==> config.mk <==
export PLATFORM = asap7
export DESIGN_NAME = flash_read_arbiter
export DESIGN_NICKNAME = d
export VERILOG_FILES = /design/src/rtl/flash_arb_pkg.sv /design/src/rtl/flash_read_arbiter_rr_picker.sv /design/src/rtl/flash_read_arbiter.sv
export SDC_FILE = /design/constraint.sdc
export NUM_CORES = 1
export LEC_CHECK = 0
export BUFFER_PORTS_ARGS = -buffer_cell BUFx2_ASAP7_75t_R
export CORE_MARGIN = 2.5
export CORE_UTILIZATION = 30
export CORNER = BC
export CTS_BUF_LIST = BUFx2_ASAP7_75t_R BUFx4_ASAP7_75t_R BUFx8_ASAP7_75t_R
export DETAILED_ROUTE_END_ITERATION = 10
export PLACE_DENSITY_LB_ADDON = 0.08
export SLEW_MARGIN = 20
export SYNTH_ARGS = -nofsm -noshare
export SYNTH_HDL_FRONTEND = slang
export SYNTH_HIERARCHICAL = 1
export SYNTH_MINIMUM_KEEP_SIZE = 0
export SYNTH_SLANG_ARGS = --single-unit
==> constraint.sdc <==
# times in ps, capacitances in fF
create_clock -name clk -period 150 [get_ports clk]
set_input_delay 30 -clock clk [delete_from_list [all_inputs] [get_ports clk]]
set_output_delay 30 -clock clk [all_outputs]
set_load 1 [all_outputs]
==> src/rtl/flash_arb_pkg.sv <==
// ---------------------------------------------------------------------------
// flash_arb_pkg
//   Shared widths and the arbiter state type for flash_read_arbiter.
//   ADDR_W      : flash word address width
//   DATA_W      : flash data word width
//   arb_state_t : IDLE -> READ -> RESP -> DRAIN -> IDLE
// ---------------------------------------------------------------------------
package flash_arb_pkg;

    localparam int unsigned ADDR_W = 24;
    localparam int unsigned DATA_W = 32;

    typedef enum logic [1:0] {
        IDLE,
        READ,
        RESP,
        DRAIN
    } arb_state_t;

endpackage

==> src/rtl/flash_read_arbiter_rr_picker.sv <==
// ---------------------------------------------------------------------------
// rr_picker
//   Combinational round-robin winner selection. Scans the request vector
//   starting one position after last_grant (wrapping) and returns the first
//   set bit.
// Ports
//   req        in   NUM_REQ   request vector
//   last_grant in   IDX_W     index of the previous winner
//   grant      out  NUM_REQ   one-hot winner, zero when req is zero
//   grant_idx  out  IDX_W     index of the winner (0 when req is zero)
// ---------------------------------------------------------------------------
module rr_picker #(
    parameter  int unsigned NUM_REQ = 2,
    localparam int unsigned IDX_W   = $clog2(NUM_REQ)
) (
    input  logic [NUM_REQ-1:0] req,
    input  logic [IDX_W-1:0]   last_grant,
    output logic [NUM_REQ-1:0] grant,
    output logic [IDX_W-1:0]   grant_idx
);

    logic [IDX_W-1:0] cand;
    logic             found;

    always_comb begin
        grant     = '0;
        grant_idx = '0;
        found     = 1'b0;
        cand      = '0;
        // offset NUM_REQ wraps back to last_grant itself, so it has lowest priority
        for (int unsigned off = 1; off <= NUM_REQ; off++) begin
            cand = IDX_W'((32'(last_grant) + off) % NUM_REQ);
            if (!found && req[cand]) begin
                found       = 1'b1;
                grant[cand] = 1'b1;
                grant_idx   = cand;
            end
        end
    end

endmodule

==> src/rtl/flash_read_arbiter.sv <==
// ---------------------------------------------------------------------------
// flash_read_arbiter
//   Round-robin arbiter/sequencer sharing one read_flash engine among
//   NUM_REQ clients. One transaction at a time: accept, read, respond, drain.
//   Optional read watchdog enabled by defining FLASH_ARB_TIMEOUT_EN.
// Ports
//   clk          in   1            system clock, rising edge
//   reset        in   1            asynchronous, active-low
//   req_valid    in   NUM_REQ      per-client request
//   req_addr     in   NUM_REQ*24   client i address at [24*i +: 24]
//   req_ready    out  NUM_REQ      one-hot accept pulse
//   rsp_valid    out  NUM_REQ      one-hot response pulse
//   rsp_data     out  32           response word
//   rsp_err      out  1            watchdog timeout flag, qualified by rsp_valid
//   start_read   out  1            level request to read_flash
//   request_addr out  24           address to read_flash
//   read_done    in   1            read_flash done
//   read_data    in   32           read_flash data_out
//   busy         out  1            high outside IDLE
// ---------------------------------------------------------------------------
module flash_read_arbiter
    import flash_arb_pkg::*;
#(
    parameter int unsigned NUM_REQ        = 2,
    parameter int unsigned TIMEOUT_CYCLES = 1024
) (
    input  logic                      clk,
    input  logic                      reset,
    input  logic [NUM_REQ-1:0]        req_valid,
    input  logic [NUM_REQ*ADDR_W-1:0] req_addr,
    output logic [NUM_REQ-1:0]        req_ready,
    output logic [NUM_REQ-1:0]        rsp_valid,
    output logic [DATA_W-1:0]         rsp_data,
    output logic                      rsp_err,
    output logic                      start_read,
    output logic [ADDR_W-1:0]         request_addr,
    input  logic                      read_done,
    input  logic [DATA_W-1:0]         read_data,
    output logic                      busy
);

    localparam int unsigned      IDX_W    = $clog2(NUM_REQ);
    localparam logic [IDX_W-1:0] LAST_RST = IDX_W'(NUM_REQ - 1);

    arb_state_t          state;
    logic [IDX_W-1:0]    last_grant;
    logic [NUM_REQ-1:0]  win_oh;
    logic [NUM_REQ-1:0]  pick_grant;
    logic [IDX_W-1:0]    pick_idx;
    logic [ADDR_W-1:0]   addr_arr [NUM_REQ];

    for (genvar g = 0; g < NUM_REQ; g++) begin : g_addr
        assign addr_arr[g] = req_addr[ADDR_W*g +: ADDR_W];
    end

    rr_picker #(
        .NUM_REQ (NUM_REQ)
    ) u_picker (
        .req        (req_valid),
        .last_grant (last_grant),
        .grant      (pick_grant),
        .grant_idx  (pick_idx)
    );

`ifdef FLASH_ARB_TIMEOUT_EN
    localparam int unsigned      TMO_W    = $clog2(TIMEOUT_CYCLES + 1);
    localparam logic [TMO_W-1:0] TMO_LAST = TMO_W'(TIMEOUT_CYCLES - 1);
    logic [TMO_W-1:0] wd_cnt;
`else
    logic unused_timeout;
    assign unused_timeout = (TIMEOUT_CYCLES == 0);
    assign rsp_err        = 1'b0;
`endif

    always_ff @(posedge clk or negedge reset) begin
        if (!reset) begin
            state        <= IDLE;
            last_grant   <= LAST_RST;
            win_oh       <= '0;
            req_ready    <= '0;
            rsp_valid    <= '0;
            rsp_data     <= '0;
            start_read   <= 1'b0;
            request_addr <= '0;
            busy         <= 1'b0;
`ifdef FLASH_ARB_TIMEOUT_EN
            rsp_err      <= 1'b0;
            wd_cnt       <= '0;
`endif
        end else begin
            // pulse outputs default low; rsp_data is only meaningful with rsp_valid
            req_ready <= '0;
            rsp_valid <= '0;
            rsp_data  <= '0;
`ifdef FLASH_ARB_TIMEOUT_EN
            rsp_err   <= 1'b0;
`endif
            unique case (state)
                IDLE: begin
                    if (|req_valid) begin
                        req_ready    <= pick_grant;
                        win_oh       <= pick_grant;
                        last_grant   <= pick_idx;
                        request_addr <= addr_arr[pick_idx];
                        start_read   <= 1'b1;
                        busy         <= 1'b1;
                        state        <= READ;
`ifdef FLASH_ARB_TIMEOUT_EN
                        wd_cnt       <= '0;
`endif
                    end
                end
                READ: begin
                    if (read_done) begin
                        rsp_data   <= read_data;
                        rsp_valid  <= win_oh;
                        start_read <= 1'b0;
                        state      <= RESP;
                    end
`ifdef FLASH_ARB_TIMEOUT_EN
                    // done has priority over an expiring watchdog in the same cycle
                    else if (wd_cnt == TMO_LAST) begin
                        rsp_valid  <= win_oh;
                        rsp_err    <= 1'b1;
                        start_read <= 1'b0;
                        state      <= RESP;
                    end else begin
                        wd_cnt <= wd_cnt + TMO_W'(1);
                    end
`endif
                end
                RESP: begin
                    state <= DRAIN;
                end
                DRAIN: begin
                    if (!read_done) begin
                        busy  <= 1'b0;
                        state <= IDLE;
                    end
                end
                default: begin
                    state <= IDLE;
                end
            endcase
        end
    end

endmodule

* Word-level counts from Yosys, hierarchy flattened
Index checks and enable logic that the tools add are counted.
Operators by class: add/sub/neg operators 2, $mul 0, divide/modulo/power cells 0, magnitude comparators 5, equality and inequality tests 6, shifts and indexed selects 0, mux-type cells 31, bitwise gates (word level) 2, reduce and logical (&&, ||, !) cells 12
Operators with widths (number):
- $mux 24 | 3
- $mux 32 | 2
- $mux 2 | 9
- $mux 1 | 12
- $reduce_and 3->1 | 3
- $pmux 2 s4 | 1
- $ne 2x2->1 const B | 3
- $eq 2x2->1 const B | 2
- $lt 1x2->1 const B | 2
- $pmux 1 s2 | 2
- $reduce_bool 2->1 | 2
- $logic_and 1x1->1 | 3
- $add 1x1->1 const B | 2
- $demux 1 s1 | 2
- $eq 2x1->1 const B | 1
- $ge 1x1->1 const B | 2
- $ge 2x2->1 const B | 1
- $logic_not 2->1 | 1
- $not 1->2 | 1
- $or 2x2->2 | 1
- $reduce_and 2->1 | 1
- $reduce_or 2->1 | 1
- $logic_not 1->1 | 1
Storage, ports and cells: bits in registers 67, bits in latches 0, memory bits (writable) 0, ROM bits 0, input port bits 85, output and inout port bits 63, logic and storage cells 67, memories 0

* Depth between registers and ports, before layout
depth in word-level cells 11, depth in mapped cells 6, mapped depth without buffers 5

* Modules after synthesis
Netlist, hierarchy kept.
Modules (own cells, without submodules):
- flash_read_arbiter | times used 1, cells an instance 301, area an instance 43.317 sq um, seq. area each 25.398 sq um
- rr_picker | times used 1, cells an instance 4, area an instance 0.350 sq um, seq. area each 0.000 sq um

* Worst setup path before layout
No wires, ideal clock.
path kind register -> register, start register last_grant, end register request_addr[10], library setup time 15.0 ps, arrival 150.2 ps, required time 135.0 ps, slack -15.2 ps, cell stages (with the launch flop) 7, buffers on the path 2, clock period less this slack 165.2 ps, cell sequence DFFASRHQNx1 -> INVx1 -> AOI21x1 -> BUFx2 -> BUFx2 -> OA211x2 -> AOI21x1
On the way: cells in the longest elaborated chain, start to end 11, elaborated cells on any way between the ends 15, classes of those cells add/sub: 2; mux: 10; bitwise: 1; reduce/logical: 2
RTL lines:
- start, declared | RTL line flash_read_arbiter.sv:46 | logic [IDX_W-1:0] last_grant;
- start signal, assigned | RTL line flash_read_arbiter.sv:103 | last_grant <= pick_idx;
- $add 1x1->1 | RTL line flash_read_arbiter_rr_picker.sv:32 | cand = IDX_W'((32'(last_grant) + off) % NUM_REQ);
- $mux 1 (not written as such) (2 in a row) | RTL line flash_read_arbiter_rr_picker.sv:33 | if (!found && req[cand]) begin
- $mux 1 | RTL line flash_read_arbiter_rr_picker.sv:33
- $logic_not 1->1 | RTL line flash_read_arbiter_rr_picker.sv:33
- $logic_and 1x1->1 | RTL line flash_read_arbiter_rr_picker.sv:33
- $mux 1 * | RTL line flash_read_arbiter_rr_picker.sv:33
- named net pick_idx | RTL line flash_read_arbiter.sv:49 | logic [IDX_W-1:0] pick_idx;
- $not 1->2 (not written as such) * | RTL line flash_read_arbiter.sv:104 | request_addr <= addr_arr[pick_idx];
- $mux 24 (not written as such) * (3 in a row) | RTL line flash_read_arbiter.sv:104
- end signal, assigned | RTL line flash_read_arbiter.sv:104
- end, declared | RTL line flash_read_arbiter.sv:36 | output logic [ADDR_W-1:0] request_addr,
The timed path passes the listed nets; every way through them passes the cells marked *. The select of a mux whose other input is x is not followed. A chain may end at the register's enable or synchronous reset.

* Worst setup path in the final report
start register state[0], end register request_addr[12]
On the way: cells in the longest elaborated chain, start to end 2
RTL lines:
- start, declared | RTL line flash_read_arbiter.sv:45 | arb_state_t state;
- start signal, assigned | RTL line flash_read_arbiter.sv:77 | state <= IDLE;
- start signal, assigned | RTL line flash_read_arbiter.sv:107 | state <= READ;
- start signal, assigned | RTL line flash_read_arbiter.sv:118 | state <= RESP;
- $logic_not 2->1 | RTL line flash_read_arbiter.sv:98 | unique case (state)
- $reduce_and 2->1 (no line)
Every way passes these cells.

==> out/qor.yml <==
drtIter0Drc: 86
syn_area_um2: 43.7
fin_cells: 678
p_per_area_mw_per_mm2: 40700
min_path_type: "in -> reg"
critical_path_required_ps: 183
place.gp.congestion: 0.543
cts_max_level: 3
synth_cells: 305
drc: 0
tightest_slew_ps: 46.3
fill_cells: 793
cts_tree: "built"
fp.dieArea_um2: 291
nets: 672
cp_cell_sequence: "OA211x2, BUFx6f, OA211x2, AOI21x1"
cp_top_family: "compound AO/OA/AOI/OAI gates"
wl_per_cell_um: 1.83
io_buffer_count: 146
drv_cap: 0
path_buf_inv: 1
crit_end: "request_addr[12]"
skew_ps: 2.73
seq_area_um2: 25.4
rows: 43
cts.path.max_buffers: 2
setup_tns_ps: -222
grtUsageTotal: 0.0515
crit_path_start_kind: "flip-flop"
hold_viol: 0
dpl.hpwl_um: 962
yosys_warnings: 33
cts_buffers: 9
worst_slack_ps: -9.56
slew_headroom: 0.855
criticalPathCategory: "reg -> reg"
multi_input_area_um2: 12.8
setup_viol: 41
worstSetupPathDepth: 4
final_common_cell: "BUFx2"
die_h_um: 17.1
violations: "setup timing"
slew_violations: 0
synth.largest_area_cell: "DFFASRHQNx1"
end_kind: "flip-flop"
startpoint: "state[0]"
synth_top_area_share: 0.582
cp_slowest_stage_delay_ps: 50
outcome: "complete, but fails checks"
grt_pass1_vias: 3320
ios: 148
vias: 3481
core_area_um2: 139
synth_area_leaders: "DFFASRHQNx1, INVx1, AND2x2"
drt-total-wl_um: 1240
total_leakage_power_uw: 0.0332
cp_slowest_cell: "DFFASRHQNx1"
fmax_ghz: 6.27
reg2reg_slack_ps: -10
peakVddDrop_uv: 13000
clock_sinks: 67
rsz0062_at_grt: "true"
die_w_um: 17.1
ff2ff_path_depth: 4
grt_pass1_wl_um: 1820
r2r-start: "state[0]"
ys_types: 21
cts_root_buffer: "BUFx4"
synth_seq_area_share: 0.582
path_clk_slew_ps: 17
routed_via_density: 5.13
grt_max_degree: 30
area_delta_synth_final_pct: 53.5
critPathMostFrequentCell: "OA211x2"
hold_depth: 3
n_antenna_cell: 0
ys_ff_latch: 67
antenna_left: 0
drive_gt1_frac: 0.517
first_pass_iters: 4
hp-start: "read_data[7]"
worst-path-max-fanout: 9
worstPathArrival_ps: 193
finalCriticalPeriod_ps: 160
synth_area_per_cell_um2: 0.143
reg2reg_to: "request_addr[12]"
finalCritPeriodShare: 1.06
clk_latency_ps: 47
initial_core_util: 0.314
grt.overflow.total: 0
place_inst: 600
final_cell_mix: "BUFx2, INVx1, DFFASRHQNx1, TIEHIx1, BUFx3"
[worst register-to-register path, stage by stage (launching register included)]
cell,delay [ps]
DFFASRHQNx1,50
OA211x2,39
BUFx6f,19
OA211x2,30
AOI21x1,9
[registers in the layout, indices dropped and copies added (netlist names)]
register	flops
request_addr	24
rsp_data	32
win_oh	2
start_read	1
req_ready	2
busy	1
rsp_valid	2
last_grant	1
state	2
[worst min path at each step]
stage | end | slack [ps]
6_report | rsp_data[7] | 5
5_1_grt | rsp_data[29] | 2
4_1_cts | rsp_data[28] | 3
3_5_place_dp | start_read | 34
3_3_place_gp | request_addr[18] | 34
2_1_floorplan | last_grant | 4
[per-layer routing]
metal  global-route usage  wire, µm  up-vias
M7                      0         0        -
M6                      0         0        4
M5                 0.0330       109        4
M4                 0.0492       241       79
M3                 0.0808       469      225
M2                 0.0965       422     1777
M1                      -         -     1392
[through the flow]
step                worst slack [ps]   util  instance area, µm²  hold WS [ps]  total power (µW)
floorplan                      -1.09      -                46.7          4.21              1660
global placement               -7.06  0.430                59.9          34.4              2030
detailed placement             -7.54  0.430                59.9          34.3              2040
CTS                            -11.8  0.465                64.7          2.92              2580
global route                   -16.3  0.481                67.0          1.78              2850
finish                         -9.56  0.481                67.0          5.35              2730
[kinds of logic after synthesis]
group                  synth area share
AO/OA/AOI/OAI                     0.148
buffers and inverters             0.126
flip-flops                        0.582
other                           0.00200
AND/OR/NAND/NOR                   0.142
[power breakdown]
| group | leakage, µW | total (µW) | switching [µW] | internal (µW) |
|---|---|---|---|---|
| Clock | 0.00118 | 457 | 262 | 195 |
| Sequential | 0.00750 | 996 | 106 | 890 |
| Combinational | 0.0246 | 1270 | 550 | 723 |
| Total | 0.0332 | 2730 | 919 | 1810 |
[cell usage after synthesis]
master        n
OA21x2        2
AOI21x1      25
OR3x1         3
BUFx2        10
AO21x1        5
OR4x1         1
TIEHIx1       1
TIELOx1       1
BUFx6f        1
INVx1        92
AND3x1        2
BUFx3         1
AND2x4        1
NOR2x1        1
OR2x2         1
DFFASRHQNx1  67
NAND2x1      24
BUFx4f        4
INVx2         1
AND2x2       37
OA211x2      25
[timing repair]
item | in CTS | in global routing
setup buffers | 7 | 18
cloned | 1 | 2
pin swaps | 0 | 1
hold buffers | 34 | 0
setup endpoints to repair | 56 | 77
hold endpoints to repair | 38 | 0
gates resized for setup | 4 | 22
[cell type report]
cell class,instances,area share
Clock buffer,10,0.0163
Timing Repair Buffer,221,0.263
Inverter,93,0.0611
Tie cell,68,0.0444
Multi-Input combinational cell,127,0.192
Tap cell,86,0.0374
Sequential cell,67,0.379
Clock inverter,6,0.00718
No activity file was read; power rests on OpenSTA's default activity.
